<file path="src/rtl/alu_cargador_operandos_if.sv">
// ---------------------------------------------------------------------------
// alu_cargador_operandos_if
// Purpose : bundles the board-side and ALU-side signals of the ALU operand
//           loader so the loader and its surroundings connect through one port.
// Signals :
//   interruptores  n  operand switches, active-high          (board -> loader)
//   codigo         4  opcode switches, active-low on board   (board -> loader)
//   boton          1  load/advance button, active-low, async (board -> loader)
//   resultado_alu  4  ALU result, combinational              (ALU   -> loader)
//   flags_alu      4  {carry, cero, negativo, desbordamiento}(ALU   -> loader)
//   entrada1       n  registered operand 1                   (loader -> ALU)
//   entrada2       n  registered operand 2                   (loader -> ALU)
//   selector       4  registered opcode, already inverted    (loader -> ALU)
//   resultado      4  latched result for the display         (loader -> board)
//   flags          4  latched flags, same order as flags_alu (loader -> board)
//   etapa          4  one-hot stage LEDs {MUESTRA, OP, B, A} (loader -> board)
//   listo          1  latched result valid                   (loader -> board)
//   estado_dbg     3  raw FSM state, for observation only    (loader -> any)
// Handshake: there is no valid/ready pair on this bus. The only event is the
// debounced button press; the loader samples the switches on that single
// cycle and every output is a plain register that holds until the next event.
// Modports: slave = the loader, master = the board/ALU side driving it.
// ---------------------------------------------------------------------------
interface alu_cargador_operandos_if #(
    parameter int n = 4
);
    logic [n-1:0] interruptores;
    logic [3:0]   codigo;
    logic         boton;
    logic [3:0]   resultado_alu;
    logic [3:0]   flags_alu;
    logic [n-1:0] entrada1;
    logic [n-1:0] entrada2;
    logic [3:0]   selector;
    logic [3:0]   resultado;
    logic [3:0]   flags;
    logic [3:0]   etapa;
    logic         listo;
    logic [2:0]   estado_dbg;

    modport slave (
        input  interruptores, codigo, boton, resultado_alu, flags_alu,
        output entrada1, entrada2, selector, resultado, flags, etapa, listo,
               estado_dbg
    );

    modport master (
        output interruptores, codigo, boton, resultado_alu, flags_alu,
        input  entrada1, entrada2, selector, resultado, flags, etapa, listo,
               estado_dbg
    );
endinterface

</file>
<file path="src/rtl/alu_cargador_operandos.sv">
// ---------------------------------------------------------------------------
// alu_cargador_operandos
// Purpose : input side of the board ALU. A debounced push-button steps a
//           sequenced load of operand 1, operand 2 and the opcode from the
//           switches, lets the ALU settle for one cycle, then latches the
//           result and flags for the 7-segment decoders.
// Ports   :
//   clk    in  system clock
//   reset  in  synchronous, active-high reset
//   bus    alu_cargador_operandos_if.slave (switches, button, ALU result and
//          flags in; operands, opcode, latched result/flags, stage LEDs,
//          listo and a debug copy of the FSM state out)
// Parameters: n (operand width), DEBOUNCE_CYCLES, TIMEOUT_CYCLES.
// Build option: define ALU_CARGADOR_TIMEOUT_EN to abandon a load that sits
//           idle in CARGA_B/CARGA_OP for TIMEOUT_CYCLES cycles. Without it the
//           FSM waits indefinitely. Ports are the same in both builds.
// ---------------------------------------------------------------------------
module alu_cargador_operandos #(
    parameter int n               = 4,
    parameter int DEBOUNCE_CYCLES = 250000,
    parameter int TIMEOUT_CYCLES  = 500000000
) (
    input logic                     clk,
    input logic                     reset,
    alu_cargador_operandos_if.slave bus
);

    localparam logic [2:0] CARGA_A  = 3'd0;
    localparam logic [2:0] CARGA_B  = 3'd1;
    localparam logic [2:0] CARGA_OP = 3'd2;
    localparam logic [2:0] EJECUTA  = 3'd3;
    localparam logic [2:0] MUESTRA  = 3'd4;

    localparam int             DW      = $clog2(DEBOUNCE_CYCLES + 1);
    localparam logic [DW-1:0]  DEB_MAX = DW'(DEBOUNCE_CYCLES - 1);

    // ---------------- button synchroniser and debouncer ----------------
    logic          sync1_q, sync1_d, sync2_q, sync2_d;
    logic          deb_q, deb_d;
    logic [DW-1:0] deb_cnt_q, deb_cnt_d;
    logic          pulsar_q, pulsar_d;
    logic [1:0]    vivo_q, vivo_d;
    logic          armado_q, armado_d;

    always_comb begin
        sync1_d   = bus.boton;
        sync2_d   = sync1_q;
        deb_d     = deb_q;
        deb_cnt_d = deb_cnt_q;
        pulsar_d  = 1'b0;
        vivo_d    = {vivo_q[0], 1'b1};
        // The synchroniser holds its reset value (released) for two cycles,
        // so only a released level seen after it carries real samples arms
        // the press detector. A button held through reset therefore has to
        // be released before it can produce a press.
        armado_d  = armado_q | (vivo_q[1] & deb_q & sync2_q);
        if (sync2_q == deb_q) begin
            deb_cnt_d = '0;
        end else if (deb_cnt_q == DEB_MAX) begin
            deb_d     = sync2_q;
            deb_cnt_d = '0;
            pulsar_d  = deb_q & ~sync2_q & armado_q;
        end else if (deb_cnt_q != '1) begin
            deb_cnt_d = deb_cnt_q + 1'b1;
        end
    end

    always_ff @(posedge clk) begin
        if (reset) begin
            sync1_q   <= 1'b1;
            sync2_q   <= 1'b1;
            deb_q     <= 1'b1;
            deb_cnt_q <= '0;
            pulsar_q  <= 1'b0;
            vivo_q    <= 2'b00;
            armado_q  <= 1'b0;
        end else begin
            sync1_q   <= sync1_d;
            sync2_q   <= sync2_d;
            deb_q     <= deb_d;
            deb_cnt_q <= deb_cnt_d;
            pulsar_q  <= pulsar_d;
            vivo_q    <= vivo_d;
            armado_q  <= armado_d;
        end
    end

    // ---------------- load FSM ----------------
    logic [2:0]   estado_q, estado_d;
    logic [n-1:0] entrada1_q, entrada1_d, entrada2_q, entrada2_d;
    logic [3:0]   selector_q, selector_d;
    logic [3:0]   resultado_q, resultado_d, flags_q, flags_d;
    logic         listo_q, listo_d;
    logic         timeout_hit;

`ifdef ALU_CARGADOR_TIMEOUT_EN
    localparam int            TW     = $clog2(TIMEOUT_CYCLES + 1);
    localparam logic [TW-1:0] TO_MAX = TW'(TIMEOUT_CYCLES - 1);

    logic [TW-1:0] to_cnt_q, to_cnt_d;
    logic          esperando;

    assign esperando   = (estado_q == CARGA_B) || (estado_q == CARGA_OP);
    assign timeout_hit = esperando && (to_cnt_q == TO_MAX);

    always_comb begin
        to_cnt_d = to_cnt_q;
        if (!esperando || pulsar_q || timeout_hit) begin
            to_cnt_d = '0;
        end else if (to_cnt_q != '1) begin
            to_cnt_d = to_cnt_q + 1'b1;
        end
    end

    always_ff @(posedge clk) begin
        if (reset) begin
            to_cnt_q <= '0;
        end else begin
            to_cnt_q <= to_cnt_d;
        end
    end
`else
    assign timeout_hit = 1'b0;
`endif

    always_comb begin
        estado_d    = estado_q;
        entrada1_d  = entrada1_q;
        entrada2_d  = entrada2_q;
        selector_d  = selector_q;
        resultado_d = resultado_q;
        flags_d     = flags_q;
        listo_d     = listo_q;
        case (estado_q)
            CARGA_A: begin
                if (pulsar_q) begin
                    entrada1_d = bus.interruptores;
                    estado_d   = CARGA_B;
                end
            end
            CARGA_B: begin
                // A press on the timeout cycle wins: the load happens.
                if (pulsar_q) begin
                    entrada2_d = bus.interruptores;
                    estado_d   = CARGA_OP;
                end else if (timeout_hit) begin
                    estado_d   = CARGA_A;
                end
            end
            CARGA_OP: begin
                if (pulsar_q) begin
                    selector_d = ~bus.codigo;
                    estado_d   = EJECUTA;
                end else if (timeout_hit) begin
                    estado_d   = CARGA_A;
                end
            end
            EJECUTA: begin
                // One settle cycle for the combinational ALU; presses here
                // are dropped rather than queued.
                resultado_d = bus.resultado_alu;
                flags_d     = bus.flags_alu;
                listo_d     = 1'b1;
                estado_d    = MUESTRA;
            end
            MUESTRA: begin
                if (pulsar_q) begin
                    listo_d  = 1'b0;
                    estado_d = CARGA_A;
                end
            end
            default: estado_d = CARGA_A;
        endcase
    end

    always_ff @(posedge clk) begin
        if (reset) begin
            estado_q    <= CARGA_A;
            entrada1_q  <= '0;
            entrada2_q  <= '0;
            selector_q  <= 4'b0000;
            resultado_q <= 4'b0000;
            flags_q     <= 4'b0000;
            listo_q     <= 1'b0;
        end else begin
            estado_q    <= estado_d;
            entrada1_q  <= entrada1_d;
            entrada2_q  <= entrada2_d;
            selector_q  <= selector_d;
            resultado_q <= resultado_d;
            flags_q     <= flags_d;
            listo_q     <= listo_d;
        end
    end

    logic [3:0] etapa;

    always_comb begin
        case (estado_q)
            CARGA_A:          etapa = 4'b0001;
            CARGA_B:          etapa = 4'b0010;
            CARGA_OP:         etapa = 4'b0100;
            EJECUTA, MUESTRA: etapa = 4'b1000;
            default:          etapa = 4'b0001;
        endcase
    end

    assign bus.entrada1   = entrada1_q;
    assign bus.entrada2   = entrada2_q;
    assign bus.selector   = selector_q;
    assign bus.resultado  = resultado_q;
    assign bus.flags      = flags_q;
    assign bus.etapa      = etapa;
    assign bus.listo      = listo_q;
    assign bus.estado_dbg = estado_q;

endmodule

</file>
<file path="src/flat_wrapper.sv">
// flat-port wrapper written by rule: the top's interface ports become plain ports
module alu_cargador_operandos_flat 
#(
    parameter int n               = 4,
    parameter int DEBOUNCE_CYCLES = 250000,
    parameter int TIMEOUT_CYCLES  = 500000000
)
  (clk, reset, bus_interruptores, bus_codigo, bus_boton, bus_resultado_alu, bus_flags_alu, bus_entrada1, bus_entrada2, bus_selector, bus_resultado, bus_flags, bus_etapa, bus_listo, bus_estado_dbg);
  alu_cargador_operandos_if #(.n(n)) bus_i ();
  input logic clk;
  input logic reset;
  input wire logic [$bits(bus_i.interruptores)-1:0] bus_interruptores;
  input wire logic [$bits(bus_i.codigo)-1:0] bus_codigo;
  input wire logic [$bits(bus_i.boton)-1:0] bus_boton;
  input wire logic [$bits(bus_i.resultado_alu)-1:0] bus_resultado_alu;
  input wire logic [$bits(bus_i.flags_alu)-1:0] bus_flags_alu;
  output wire logic [$bits(bus_i.entrada1)-1:0] bus_entrada1;
  output wire logic [$bits(bus_i.entrada2)-1:0] bus_entrada2;
  output wire logic [$bits(bus_i.selector)-1:0] bus_selector;
  output wire logic [$bits(bus_i.resultado)-1:0] bus_resultado;
  output wire logic [$bits(bus_i.flags)-1:0] bus_flags;
  output wire logic [$bits(bus_i.etapa)-1:0] bus_etapa;
  output wire logic [$bits(bus_i.listo)-1:0] bus_listo;
  output wire logic [$bits(bus_i.estado_dbg)-1:0] bus_estado_dbg;
  assign bus_i.interruptores = bus_interruptores;
  assign bus_i.codigo = bus_codigo;
  assign bus_i.boton = bus_boton;
  assign bus_i.resultado_alu = bus_resultado_alu;
  assign bus_i.flags_alu = bus_flags_alu;
  assign bus_entrada1 = bus_i.entrada1;
  assign bus_entrada2 = bus_i.entrada2;
  assign bus_selector = bus_i.selector;
  assign bus_resultado = bus_i.resultado;
  assign bus_flags = bus_i.flags;
  assign bus_etapa = bus_i.etapa;
  assign bus_listo = bus_i.listo;
  assign bus_estado_dbg = bus_i.estado_dbg;
  alu_cargador_operandos #(.n(n), .DEBOUNCE_CYCLES(DEBOUNCE_CYCLES), .TIMEOUT_CYCLES(TIMEOUT_CYCLES)) u_core (.clk(clk), .reset(reset), .bus(bus_i));
endmodule
</file>
<file path="config.mk">
export PLATFORM = ihp-sg13g2
export DESIGN_NAME = alu_cargador_operandos_flat
export DESIGN_NICKNAME = d
export VERILOG_FILES = /design/src/rtl/alu_cargador_operandos_if.sv /design/src/rtl/alu_cargador_operandos.sv /design/src/flat_wrapper.sv
export SDC_FILE = /design/constraint.sdc
export NUM_CORES = 1
export LEC_CHECK = 0
export BUFFER_PORTS_ARGS = -buffer_cell sg13g2_buf_2
export CAP_MARGIN = 10
export CORE_MARGIN = 20
export CORE_UTILIZATION = 46
export CTS_CLUSTER_SIZE = 7
export DETAILED_ROUTE_END_ITERATION = 8
export PLACE_DENSITY = 0.77
export SLEW_MARGIN = 30
export SYNTH_ARGS = -nofsm -noshare
export SYNTH_HDL_FRONTEND = slang
export SYNTH_SLANG_ARGS = --single-unit
</file>
<file path="constraint.sdc">
create_clock -name clk -period 3.6 [get_ports clk]
set_input_delay 0.36 -clock clk [delete_from_list [all_inputs] [get_ports clk]]
set_output_delay 0.36 -clock clk [all_outputs]
set_load 0.005 [all_outputs]
</file>
==> reports/results.txt, run 1 <==
Summing the areas of all compound-gate instances in the mapped netlist gives 9.795% of the synthesized area. The worst-case register-to-register setup slack was 2.13 ns. The post-route netlist has 16.71% of its cells at a drive strength greater than 1. At the worst endpoint, the required time is 3.72 ns. On the worst path, the slowest cell contributes a delay of 0.25 ns. Using the TritonRoute via totals, the vias-per-cell ratio works out to 5.359. Synthesis inferred 49 register bits.

The last weighted congestion value of the routability-driven placer was 0.5332; the total wirelength of the detailed-routed design was 7696 um. The cell depth of the worst min-delay path is 1, and the overall via count from detail_route is 1924. Static timing analysis puts the maximum clock frequency at 682.5 MHz. The post-synthesis mux area share is 4.604%, and the global route total overflow is 0. The startpoint identified for the worst register-to-register timing path is u_core.deb_cnt_q[4]. Average footprint of a synthesized cell: 17.55 sq um. The share of synthesized area occupied by flip-flops and latches came out at 55.38%. The fill cell total of the finished layout came out at 466. The startpoint identified for the worst hold timing path is u_core.vivo_q[0].

Setup slack on the critical path of the routed design comes to 2.135 ns. Walking the worst path, the cells encountered are or4_1, nor4_2, a21o_1, buf_1, buf_1, nor3_1. The run gives 24 as the total number of placement rows.

Setup repair after global routing left no endpoint under its margin. The cell that appears most often on the critical path is buf_1. Setup violations remaining at the end of the flow were counted as 0. For the count of different cell masters after synthesis, the log shows 29. The synthesized netlist devotes 26.37% of its cell area to simple gates. The proportion of netlist area held by the largest area contributor is 55.38%.

The wire length of the first global-routing pass came out at 12180 um. The count of buffers added on input and output ports is 46. The post-placement worst setup slack is 2.153 ns. By count the netlist is led by dfrbpq_1 (49), a21oi_1 (32), nand2_1 (25), and2_1 (13). The max-slew violation count is 0. The total power per unit cell area is 184.8 nW/um^2, and the combined area of all synthesized cells is 4335 sq um. The DRC marker count from the first detailed-route iteration was 90.

For the final HPWL from detailed placement, the log shows 5949 um. The worst hold path terminates at u_core.vivo_q[1]. Of all nets on the critical path, the largest fanout is 7. The logs give 0 for the post-cts sizing count and 9 for the maximum number of pins on one net before global-route repair.

The initial core utilization was 49.52%; the total die area was 18790 sq um. Headroom to the max-slew limit came out at 80.99%. The run finished with clean final reports. The total area inside the core boundary comes to 8753 sq um. The synthesized-area fraction occupied by xor and xnor cells came out at 0.6697%. The largest total area in the synthesized netlist belongs to dfrbpq_1. Registers take 2400 sq um. The most instantiated flip-flop cell in the synthesis netlist was dfrbpq_1.

Worst reg2reg path depth: 6. The tools report the signal arrival time at the worst endpoint as 1.58 ns. The final period utilization came out at 40.70%. STA classifies the critical path endpoint as a flip-flop. The clock transition time at the flip-flop clock pins of the worst setup and hold paths came out at 0.05 ns. The area overhead of the layout relative to synthesis came out at 21.81%. The type of element launching the critical path is a flip-flop. Across the run, the number of max-cap violations was 0.

For this design the static power due to leakage is 239.3 nW. The run gives 247 as the number of instances in the synthesized netlist. The aggregate negative setup slack was 0 ns; the I/O pin count was 47. The tools report the final antenna-violating net count as 0. The floorplan step set the die width to 137.1 um. By startpoint and endpoint, the worst setup path is classified as reg2reg. Wire segments on Metal3 add up to 3208 um in the final route.

The dominant combinational cell family by area after synthesis is simple AND/OR/NAND/NOR gates. TritonCTS built the clock tree. Measured on the finished design, the core utilization comes to 60.32%. Wire segments on Metal4 add up to 116 um in the final route. After clock tree synthesis, the setup repair step added 0 buffers.

The number of clock buffers added by TritonCTS is 9. At the end of the flow, the number of nets in the layout was 373. The detailed-routing wirelength on Metal2 came out at 4372 um. The logs give 5.650% for the aggregate global-route resource usage and 0.003951 ns for the final worst clock skew. The number of antenna diodes in the final layout is 0. Number of max-fanout violations in the final report: 0. For the pin with the worst max-slew slack, the measured transition is 0.4767 ns. The worst reg2reg path endpoint was u_core.deb_cnt_q[3]. Dividing the detail-routed wire length by the instance count gives 21.44 um. In this run the clock root is driven by a buf_4. For this run, the detailed router's first-pass iteration total came to 4. The flow inserted 0 tap cells.

The run gives 0 as the number of antenna violations at the first check in global routing. Subtracting the final worst setup slack from the clock period gives 1.465 ns. The run gives 3 as the number of H-tree branching levels. The tightest min-delay check is of the reg2reg type. The vertical extent of the die was 137.1 um. In this run the deepest clock path goes through 2 buffers. The clock reaches the later pin of the worst-skew pair after 0.23 ns.

For the total number of yosys warnings, the log shows 1. In the final layout, the multi-input gates occupy 1796 sq um. The hold-fix buffer count after cts is 0. The most common cell in the synthesized netlist is dfrbpq_1. The total DRC errors in the routed layout is 0. The slowest stage of the critical path belongs to the cell or4_1. Across the VDD grid, the largest voltage drop is 0.9734 mV.

The number of global-route vias before repair was 1972. Sorting the synthesized cells by area gives the leading types as dfrbpq_1 (55%), a21oi_1 (6.7%), mux2_1 (4.6%). The clock drives 49 sinks.

Number of failing hold endpoints at the final stage: 0.
## critical path, delay by kind of cell (launching register included)
kind	cells	cell delay (ns)
AO/OA/AOI/OAI	1	0.22
buffers and inverters	2	0.34
flip-flops	1	0.23
AND/OR/NAND/NOR	3	0.56
## how the worst max path moves through the flow
| stage | cells past startpoint | end | slack [ns] | start |
|---|---|---|---|---|
| finish | 6 | u_core.deb_cnt_q[3] | 2.13 | u_core.deb_cnt_q[4] |
| detailed placement | 6 | u_core.deb_cnt_q[3] | 2.15 | u_core.deb_cnt_q[4] |
| global route | 6 | u_core.deb_cnt_q[3] | 2.06 | u_core.deb_cnt_q[4] |
| global placement | 6 | u_core.deb_cnt_q[10] | 2.21 | u_core.deb_cnt_q[4] |
| CTS | 6 | u_core.deb_cnt_q[3] | 2.14 | u_core.deb_cnt_q[4] |
| floorplan | 6 | u_core.deb_cnt_q[10] | 2.44 | u_core.deb_cnt_q[4] |
## sequential cells by signal, summed over array words and instances (netlist names)
name and flops:
u_core.bus.entrada1 4, u_core.bus.selector 4, u_core.sync2_q 1, u_core.bus.flags 4, u_core.bus.listo 1, u_core.bus.estado_dbg 3, u_core.pulsar_q 1, u_core.sync1_q 1
u_core.vivo_q 2, u_core.bus.entrada2 4, u_core.armado_q 1, u_core.bus.resultado 4, u_core.deb_cnt_q 18, u_core.deb_q 1
## layer usage
metal   global-route usage, %  share of wire (%)
Metal4                      0                1.5
Metal5                      0                  0
Metal2                  15.17                 57
Metal3                  8.293                 42
## power by group
group	internal (mW)	switching (mW)	total [mW]
registers	0.732	0.00104	0.733
clock network	0.0980	0.123	0.221
logic	0.00784	0.0129	0.0207
## layout by cell type, fill, tap and decap left out, types with 13 or more instances in the layout
master	netlist	layout
nand2_1	25	25
tiehi	1	49
a21oi_1	32	32
buf_2	2	46
dfrbpq_1	49	49
inv_1	10	17
and2_1	13	13
## final cells by class
type,count,share of cell area [%]
multi-input combinational,177,34.02
sequential,49,45.46
inverter,10,1.031
clock inverter,7,0.7217
tie,49,6.735
clock buffer,9,2.474
timing repair buffer,58,9.553
## kinds of logic (layout without fill, tap and decap cells)
group | count (synthesis) | after routing
compound gates | 44 | 44
xor+xnor | 2 | 2
buf+inv | 20 | 84
flops | 49 | 49
mux | 11 | 11
other cells | 1 | 49
simple gates | 120 | 120
## stage by stage
| stage | hold WS [ns] | cell area, sq um | total power, mW | instances |
|---|---|---|---|---|
| 2_1_floorplan | 0.2464 | 4683 | 0.7549 | 295 |
| 3_3_place_gp | 0.2539 | 5111 | 0.7633 | 343 |
| 3_5_place_dp | 0.2515 | 5111 | 0.7637 | 343 |
| 6_report | 0.2701 | 5280 | 0.9756 | 359 |
| 5_1_grt | 0.2706 | 5280 | 1.006 | 359 |
| 4_1_cts | 0.2717 | 5280 | 0.9824 | 359 |
Power figures use the tool's default switching activity.
==> run 2: changes to the inputs <==
--- a/config.mk
+++ b/config.mk
@@ -5,13 +5,14 @@
 export SDC_FILE = /design/constraint.sdc
 export NUM_CORES = 1
 export LEC_CHECK = 0
+export ABC_AREA = 1
 export BUFFER_PORTS_ARGS = -buffer_cell sg13g2_buf_2
 export CAP_MARGIN = 10
 export CORE_MARGIN = 20
 export CORE_UTILIZATION = 46
 export CTS_CLUSTER_SIZE = 7
 export DETAILED_ROUTE_END_ITERATION = 8
-export PLACE_DENSITY = 0.77
+export PLACE_DENSITY = 0.78
 export SLEW_MARGIN = 30
 export SYNTH_ARGS = -nofsm -noshare
 export SYNTH_HDL_FRONTEND = slang
==> constraint.sdc (replaced) <==
create_clock -name clk -period 1.5 [get_ports clk]
set_input_delay 0.15 -clock clk [delete_from_list [all_inputs] [get_ports clk]]
set_output_delay 0.15 -clock clk [all_outputs]
set_load 0.005 [all_outputs]
==> run 2 against run 1 <==
Net effect:
- total power up 140%
- via count down 4.8%
- final area down 4.1%
- first-iteration DRC count down 7.8%
- area after synthesis down 6.6%
- routed wire length down 11%
- critical path type unchanged
==> reports/results.txt, run 2 <==
The logs give 0.22 ns (about the same) for the insertion delay to the later sink of the worst-skew pair and 5.451% (-0.20 points) for the aggregate global-route resource usage. The share of the core filled with cells in the final layout was 59.64% (-0.69 points). The number of max-fanout violations in the final report was 0 (unchanged).

The core area came out at 8491 sq um (-3.0%). The average footprint of a synthesized cell was 16.01 sq um (-8.8%); the buffer levels on the longest clock path was 2 (unchanged). The run finished with clean final reports. In the synthesized netlist the dominant register cell turns out to be dfrbpq_1. The number of max-capacitance violations reported is 0 (unchanged). Wire length per cell after detailed routing: 18.43 um (-14%). Type of the most critical hold path: in2reg. The clock buffer count from CTS came out at 9 (unchanged). The number of global-route vias before repair was 1859 (-5.7%); the internal cell power was 2.015 mW (+140%).

Number of port buffers: 46 (unchanged). The post-placement worst setup slack was 0.05786 ns (-2.095 ns). The run gives 231.3 nW (-3.3%) as the leakage dissipation.

For the worst path required time, the log shows 1.60 ns (-2.12 ns). The number of H-tree branching levels came out at 3 (unchanged). For the combined area of all synthesized cells, the log shows 4050 sq um (-6.6%). The endpoint identified for the worst register-to-register timing path is u_core.deb_cnt_q[2]. The run gives 24 (unchanged) as the total number of placement rows. Clock tree synthesis selected as its root buffer the cell buf_4. TritonCTS built the clock tree. The proportion of netlist area held by the largest area contributor was 59.27% (+3.9 points).

The run gives 0 (unchanged) as the final setup violation count. Relative to the synthesized area, the layout overhead comes to 25.04%. For the DRC marker count from the first detailed-route iteration, the log shows 83 (-7.8%). The number of flip-flops in the largest register was 18 (unchanged); the share of cells above drive strength 1 was 18.50% (+1.8 points).

The footprint of the multi-input gates is 1343 sq um (-25%), and the maximum clock frequency is 688.0 MHz (+0.81%). In the layout the commonest cells are inv_1 (51), tiehi (49), buf_2 (48). The die boundary width is 133.8 um (-2.4%), and the total power per unit cell area is 461.2 nW/um^2 (+150%). Leaving out fill and tap cells, the most frequent cell in the layout is inv_1. The net switching power is 0.3208 mW (+130%). dfrbpq_1 is the most common cell in the netlist. The number of failing hold endpoints at the final stage was 0 (unchanged). The run gives 0.004952 ns (+0.001001 ns) as the final worst clock skew.

By area the synthesized netlist is led by dfrbpq_1 (59%), a21oi_1 (8.7%), nand2_1 (6.1%). Maximum vdd drop: 3.710 mV (+280%). The initial core utilization was 47.69% (-1.8 points); the maximum number of pins on one net before global-route repair was 9 (unchanged).

The startpoint identified for the worst hold timing path is bus_resultado_alu[1]. For the count of different cell masters after synthesis, the log shows 22 (-24%). For the wire length of the first global-routing pass, the log shows 10810 um (-11%). The fill cell total of the finished layout was 469 (+0.64%). The total number of yosys warnings is 1 (unchanged). Counting flops per register, the top entry is u_core.deb_cnt_q. The run gives 0.05 ns (-2.09 ns) as the worst-case register-to-register setup slack. Setup repair after global routing could not meet its margin everywhere.

The final standard cell area without fillers was 5064 sq um (-4.1%); the part of the total power dissipated in combinational logic was 2.4% (+0.3 points). For the final HPWL from detailed placement, the log shows 5349 um (-10%). The maximum fanout along the worst path is 7 (unchanged), and the area occupied by registers is 2406 sq um (+0.23%). Final period utilization: 96.90% (+56 points). The sequential share of power came out at 75.4% (+0.2 points). The logs give 47 (unchanged) for the I/O pin count and 6875 um (-11%) for the total wirelength of the detailed-routed design. Type of element launching the critical path: a flip-flop. The vias per cell works out to 4.912 (-8.4%).

The run gives 387 (+3.8%) as the layout net count. The cell taking the most area after synthesis was dfrbpq_1. The post-synthesis sequential element count was 49 (unchanged); the count of inserted tapcells was 0 (unchanged).

The total die area was 17910 sq um (-4.7%). In this run the critical register-to-register path is launched from u_core.deb_cnt_q[0]. Share of synthesized area occupied by flip-flops and latches: 59.27% (+3.9 points). For the final antenna-violating net count, the log shows 0 (unchanged).

The global route total overflow was 0 (unchanged); the transition time at the pin with the least slew margin was 0.3127 ns (-0.1640 ns). The number of instances in the synthesized netlist is 253 (+2.4%), and the normalized max-slew margin is 87.53% (+6.5 points). The worst hold path terminates at u_core.bus.resultado[1]. The number of detailed-route iterations in the first pass was 4 (unchanged); the instance area at placement was 4826 sq um (-5.6%). The cell depth of the worst min-delay path was 3 (+2); the switching share of total power was 13.74% (-0.32 points). STA classifies the critical path endpoint as a flip-flop.

The category of the critical setup timing path was reg2reg. The signal arrival time at the worst endpoint is 1.55 ns (-0.03 ns). For the final worst slack, the log shows 0.04657 ns (-2.088 ns). The commonest cells after synthesis are dfrbpq_1 (49), inv_1 (44), a21oi_1 (39), nand2_1 (34), nor2_1 (21). The run gives 0 (unchanged) as the diode insertion count for antenna repair. The run gives 0.5162 (-3.2%) as the last weighted congestion value of the routability-driven placer. The logs give 1832 (-4.8%) for the overall via count from detail_route and 0 (unchanged) for the max-slew violation count. The worst reg2reg path depth works out to 9 (+3). The clock transition time at the flip-flop clock pins of the worst setup and hold paths is 0.05 ns (about the same), and the total number of clock tree sinks is 49 (unchanged).

The vertical extent of the die is 133.8 um (-2.4%). The total power is 2.336 mW (+140%). The power share of the clock group is 22.2% (-0.5 points), and the number of antenna violations at the first check in global routing is 0 (unchanged). The total DRC errors in the routed layout is 0 (unchanged), and the time the final worst path needs with I/O delays and setup is 1.453 ns (-0.01182 ns).
run 2: layer usage:
metal | vias up | wire, um | global-route usage (%)
Metal1 | 1040 | - | -
Metal2 | 769 | 4118 | 14.96
Metal3 | 23 | 2638 | 7.789
Metal4 | 0 | 118 | 0
Metal5 | - | 0 | 0
run 2: through the flow:
step	std cells	setup TNS [ns]	hold slack (ns)
final	373	0	0.08661
after floorplan	301	0	0.2464
after global routing	373	-1.035	0.06347
after CTS	368	0	0.07224
after detailed placement	352	0	0.2538
after global placement	352	0	0.2514
run 2: worst max-delay path: stages, from the launching register on:
cell and delay, ns:
dfrbpq_2 0.21, nand3_1 0.13, nor3_2 0.13, nand4_1 0.18, nor3_2 0.16, nand4_1 0.18
buf_2 0.16, nand2b_1 0.06, nand2_1 0.05, a21oi_1 0.06
run 2: power by group through the flow:
stage               Clock [mW]  Sequential [mW]  Combinational [mW]
floorplan                    0             1.78              0.0311
global placement             0             1.78              0.0523
detailed placement           0             1.78              0.0539
CTS                      0.542             1.76              0.0541
global route             0.579             1.76              0.0648
finish                   0.518             1.76              0.0568
run 2: logic make-up after synthesis:
| family | share of synthesized area, % |
|---|---|
| buffers and inverters | 7.975 |
| other | 0.1792 |
| AND/OR/NAND/NOR | 18.73 |
| XOR/XNOR | 0.7168 |
| flip-flops | 59.27 |
| AO/OA/AOI/OAI | 13.13 |
run 2: worst max-delay path by stage:
stage / startpoint / endpoint / slack [ns]
detailed placement: u_core.deb_cnt_q[0] / u_core.deb_cnt_q[2] / 0.06
floorplan: u_core.deb_cnt_q[0] / u_core.deb_cnt_q[4] / 0.17
CTS: u_core.deb_cnt_q[0] / u_core.deb_cnt_q[2] / 0.04
global route: u_core.deb_cnt_q[1] / u_core.deb_cnt_q[5] / -0.10
global placement: u_core.deb_cnt_q[0] / u_core.deb_cnt_q[2] / 0.14
finish: u_core.deb_cnt_q[0] / u_core.deb_cnt_q[2] / 0.05
run 2: repair_timing:
action                                  CTS  global route
hold buffers                              0             0
setup buffers                             0             5
resized for setup                         0            11
endpoints found under the setup margin    0            16
run 2: layout make-up:
type	count	area share, %
Sequential cell	49	47.51
Multi-Input combinational cell	151	26.51
Timing Repair Buffer	64	10.89
Tie cell	49	7.023
Inverter	44	4.729
Clock buffer	9	2.580
Clock inverter	7	0.7524
==> run 3: changes to the inputs <==
==> constraint.sdc (replaced) <==
create_clock -name clk -period 1.5 [get_ports clk]
set_input_delay 0.3 -clock clk [delete_from_list [all_inputs] [get_ports clk]]
set_output_delay 0.3 -clock clk [all_outputs]
set_load 0.005 [all_outputs]
==> run 3 against run 2 <==
Net effect:
- first-iteration DRC count up 13%
- sequential cell count unchanged
- setup slack better by 0.049 ns
- total power about the same
- sequential share of layout area down 0.10 points
- worst hold slack better by 0.14 ns
- clock-buffer cell count unchanged
- non-clock buffer count up 3
- cell count up 0.80%
- combinational power about the same
- via count up 0.33%
==> reports/results.txt, run 3 (synthesized netlist as in run 2, its figures left out) <==
The tightest min-delay check is of the in2reg type. The logs give 2 (unchanged) for the buffer levels on the longest clock path and 6654 um (-3.2%) for the total wirelength of the detailed-routed design. The time the final worst path needs with I/O delays and setup was 1.404 ns (-0.04935 ns). The final setup violation count was 0 (unchanged); the die boundary width was 133.8 um (unchanged).

The run gives 87.56% (about the same) as the normalized max-slew margin. The run gives 0 (unchanged) as the total DRC errors in the routed layout. For the global route total overflow, the log shows 0 (unchanged).

The critical path in this run is classified as reg2reg. The run finished with clean final reports. Leaving out fill and tap cells, the most frequent cells in the layout are inv_1 (51), buf_2 (49), tiehi (49). The post-layout instance count excluding filler cells is 376 (+0.80%). The hold-fix buffer count after cts was 0 (unchanged). The number of detailed-route iterations in the first pass is 4 (unchanged), and the worst hold margin is 0.2274 ns (+0.1408 ns). Area overhead of the layout relative to synthesis: 25.22%. For the maximum number of pins on one net before global-route repair, the log shows 9 (unchanged). The slowest stage of the critical path is the dfrbpq_2 cell.

Among cell families on the critical path, the largest total delay comes from simple AND/OR/NAND/NOR gates. The clock buffer count from CTS is 9 (unchanged). For the final standard cell area without fillers, the log shows 5071 sq um (+0.14%). The signal on the critical path passes through nand3_1, nor3_2, nand4_1, nor3_2, nand4_1, buf_2, nand3_1, nand2_1, nor2_1. The tools report the layout net count as 390 (+0.78%). The run gives 5259 um (-1.7%) as the final HPWL from detailed placement. The run gives 1.52 ns (-0.03 ns) as the signal arrival time at the worst endpoint. The tools report the maximum clock frequency as 712.2 MHz (+3.5%). The max-slew violation count was 0 (unchanged). Setup repair after global routing could not meet its margin everywhere. Leaving out fill and tap cells, the most frequent cell in the layout is inv_1. The logs give 0.5164 (about the same) for the last weighted congestion value of the routability-driven placer and 49 (unchanged) for the total number of clock tree sinks.

Number of flip-flops in the largest register: 18 (unchanged). The run gives 0.09592 ns (+0.04935 ns) as the final worst slack. The kind of end point of the critical path was a flip-flop.

The number of buffer and inverter stages on the critical path came out at 1 (unchanged). The number of max-capacitance violations reported came out at 0 (unchanged). The wire length per cell after detailed routing works out to 17.70 um (-4.0%). The number of global-route vias before repair was 1846 (-0.70%); the post-placement worst setup slack was 0.07113 ns (+0.01327 ns). The run gives 1.61 ns (about the same) as the worst path required time.

The vertical extent of the die came out at 133.8 um (unchanged). STA classifies the critical path startpoint as a flip-flop. The number of max-fanout violations in the final report was 0 (unchanged). The share of cells above drive strength 1 was 17.29% (-1.2 points); the number of placed cells counting well taps was 352 (unchanged). Core area: 8491 sq um (unchanged). The insertion delay to the later sink of the worst-skew pair came out at 0.23 ns (about the same). The vias per cell works out to 4.888 (-0.47%). For the DRC marker count from the first detailed-route iteration, the log shows 94 (+13%). The register ranked first by flip-flop count was u_core.deb_cnt_q.

For the number of failing hold endpoints at the final stage, the log shows 0 (unchanged). The logs give 24 (unchanged) for the total number of placement rows and 0 (unchanged) for the final antenna-violating net count. The clock transition time at the flip-flop clock pins of the worst setup and hold paths was 0.05 ns (about the same); the instance area at placement was 4826 sq um (unchanged). The tools report the overall via count from detail_route as 1838 (+0.33%). The run gives 0 ns (unchanged) as the aggregate negative setup slack. The share of the core filled with cells in the final layout was 59.72% (+0.085 points); the maximum cell stage delay along the critical path was 0.20 ns (about the same). The transition time at the pin with the least slew margin was 0.3120 ns (-0.0007000 ns); the I/O pin count was 47 (unchanged). The initial core utilization was 47.69% (unchanged).

The run gives 17910 sq um (unchanged) as the total die area. The wire length of the first global-routing pass came out at 10530 um (-2.6%). The number of port buffers was 46 (unchanged). The total power per unit cell area was 460.3 nW/um^2 (-0.20%); the maximum vdd drop was 6.541 mV (+76%).

TritonCTS built the clock tree. The cell sitting at the root of the clock tree is a buf_4. The logs give 0 (unchanged) for the number of antenna violations at the first check in global routing and 3 (unchanged) for the number of H-tree branching levels. For the leakage dissipation, the log shows 231.4 nW (about the same).

The tools report the final worst clock skew as 0.004612 ns (-0.0003403 ns). The total power was 2.334 mW (about the same); the aggregate global-route resource usage was 5.279% (-0.17 points). The diode insertion count for antenna repair was 0 (unchanged); the maximum fanout along the worst path was 8 (+1). The final period utilization came out at 93.61% (-3.3 points). For the count of inserted tapcells, the log shows 0 (unchanged).
## run 3: what timing repair did
item / 4_1_cts / 5_1_grt
endpoints found under the setup margin: 0 / 14
setup buffers: 0 / 8
resized for setup: 0 / 7
## run 3: final timing paths
| kind | startpoint | endpoint | slack [ns] | cells past startpoint |
|---|---|---|---|---|
| max reg2reg | u_core.deb_cnt_q[1] | u_core.deb_cnt_q[5] | 0.1 | 9 |
| max | u_core.deb_cnt_q[1] | u_core.deb_cnt_q[5] | 0.1 | 9 |
| min reg2reg | u_core.vivo_q[0] | u_core.vivo_q[1] | 0.26 | 1 |
| min | bus_boton | u_core.sync1_q | 0.23 | 2 |
## run 3: metal layers
layer / wire length, um / part of all wire, % / GRT usage [%] / up-vias
Metal1: - / - / - / 1046
Metal3: 2653 / 40 / 7.929 / 12
Metal2: 3971 / 60 / 13.97 / 780
Metal4: 29 / 0.44 / 0 / 0
Metal5: 0 / 0 / 0 / -
## run 3: final cells by class
| cell class | count | area, sq um |
|---|---|---|
| Clock buffer | 9 | 130.6 |
| Clock inverter | 7 | 38.10 |
| Fill cell | 469 | 3420 |
| Inverter | 44 | 239.5 |
| Multi-Input combinational cell | 151 | 1328 |
| Sequential cell | 49 | 2404 |
| Tie cell | 49 | 355.6 |
| Timing Repair Buffer | 67 | 575.2 |
## run 3: power breakdown
| part | switching (mW) | internal [mW] | total [mW] |
|---|---|---|---|
| Clock | 0.282 | 0.235 | 0.517 |
| Combinational | 0.0359 | 0.0207 | 0.0566 |
| Sequential | 0.00165 | 1.76 | 1.76 |
| Total | 0.320 | 2.01 | 2.33 |
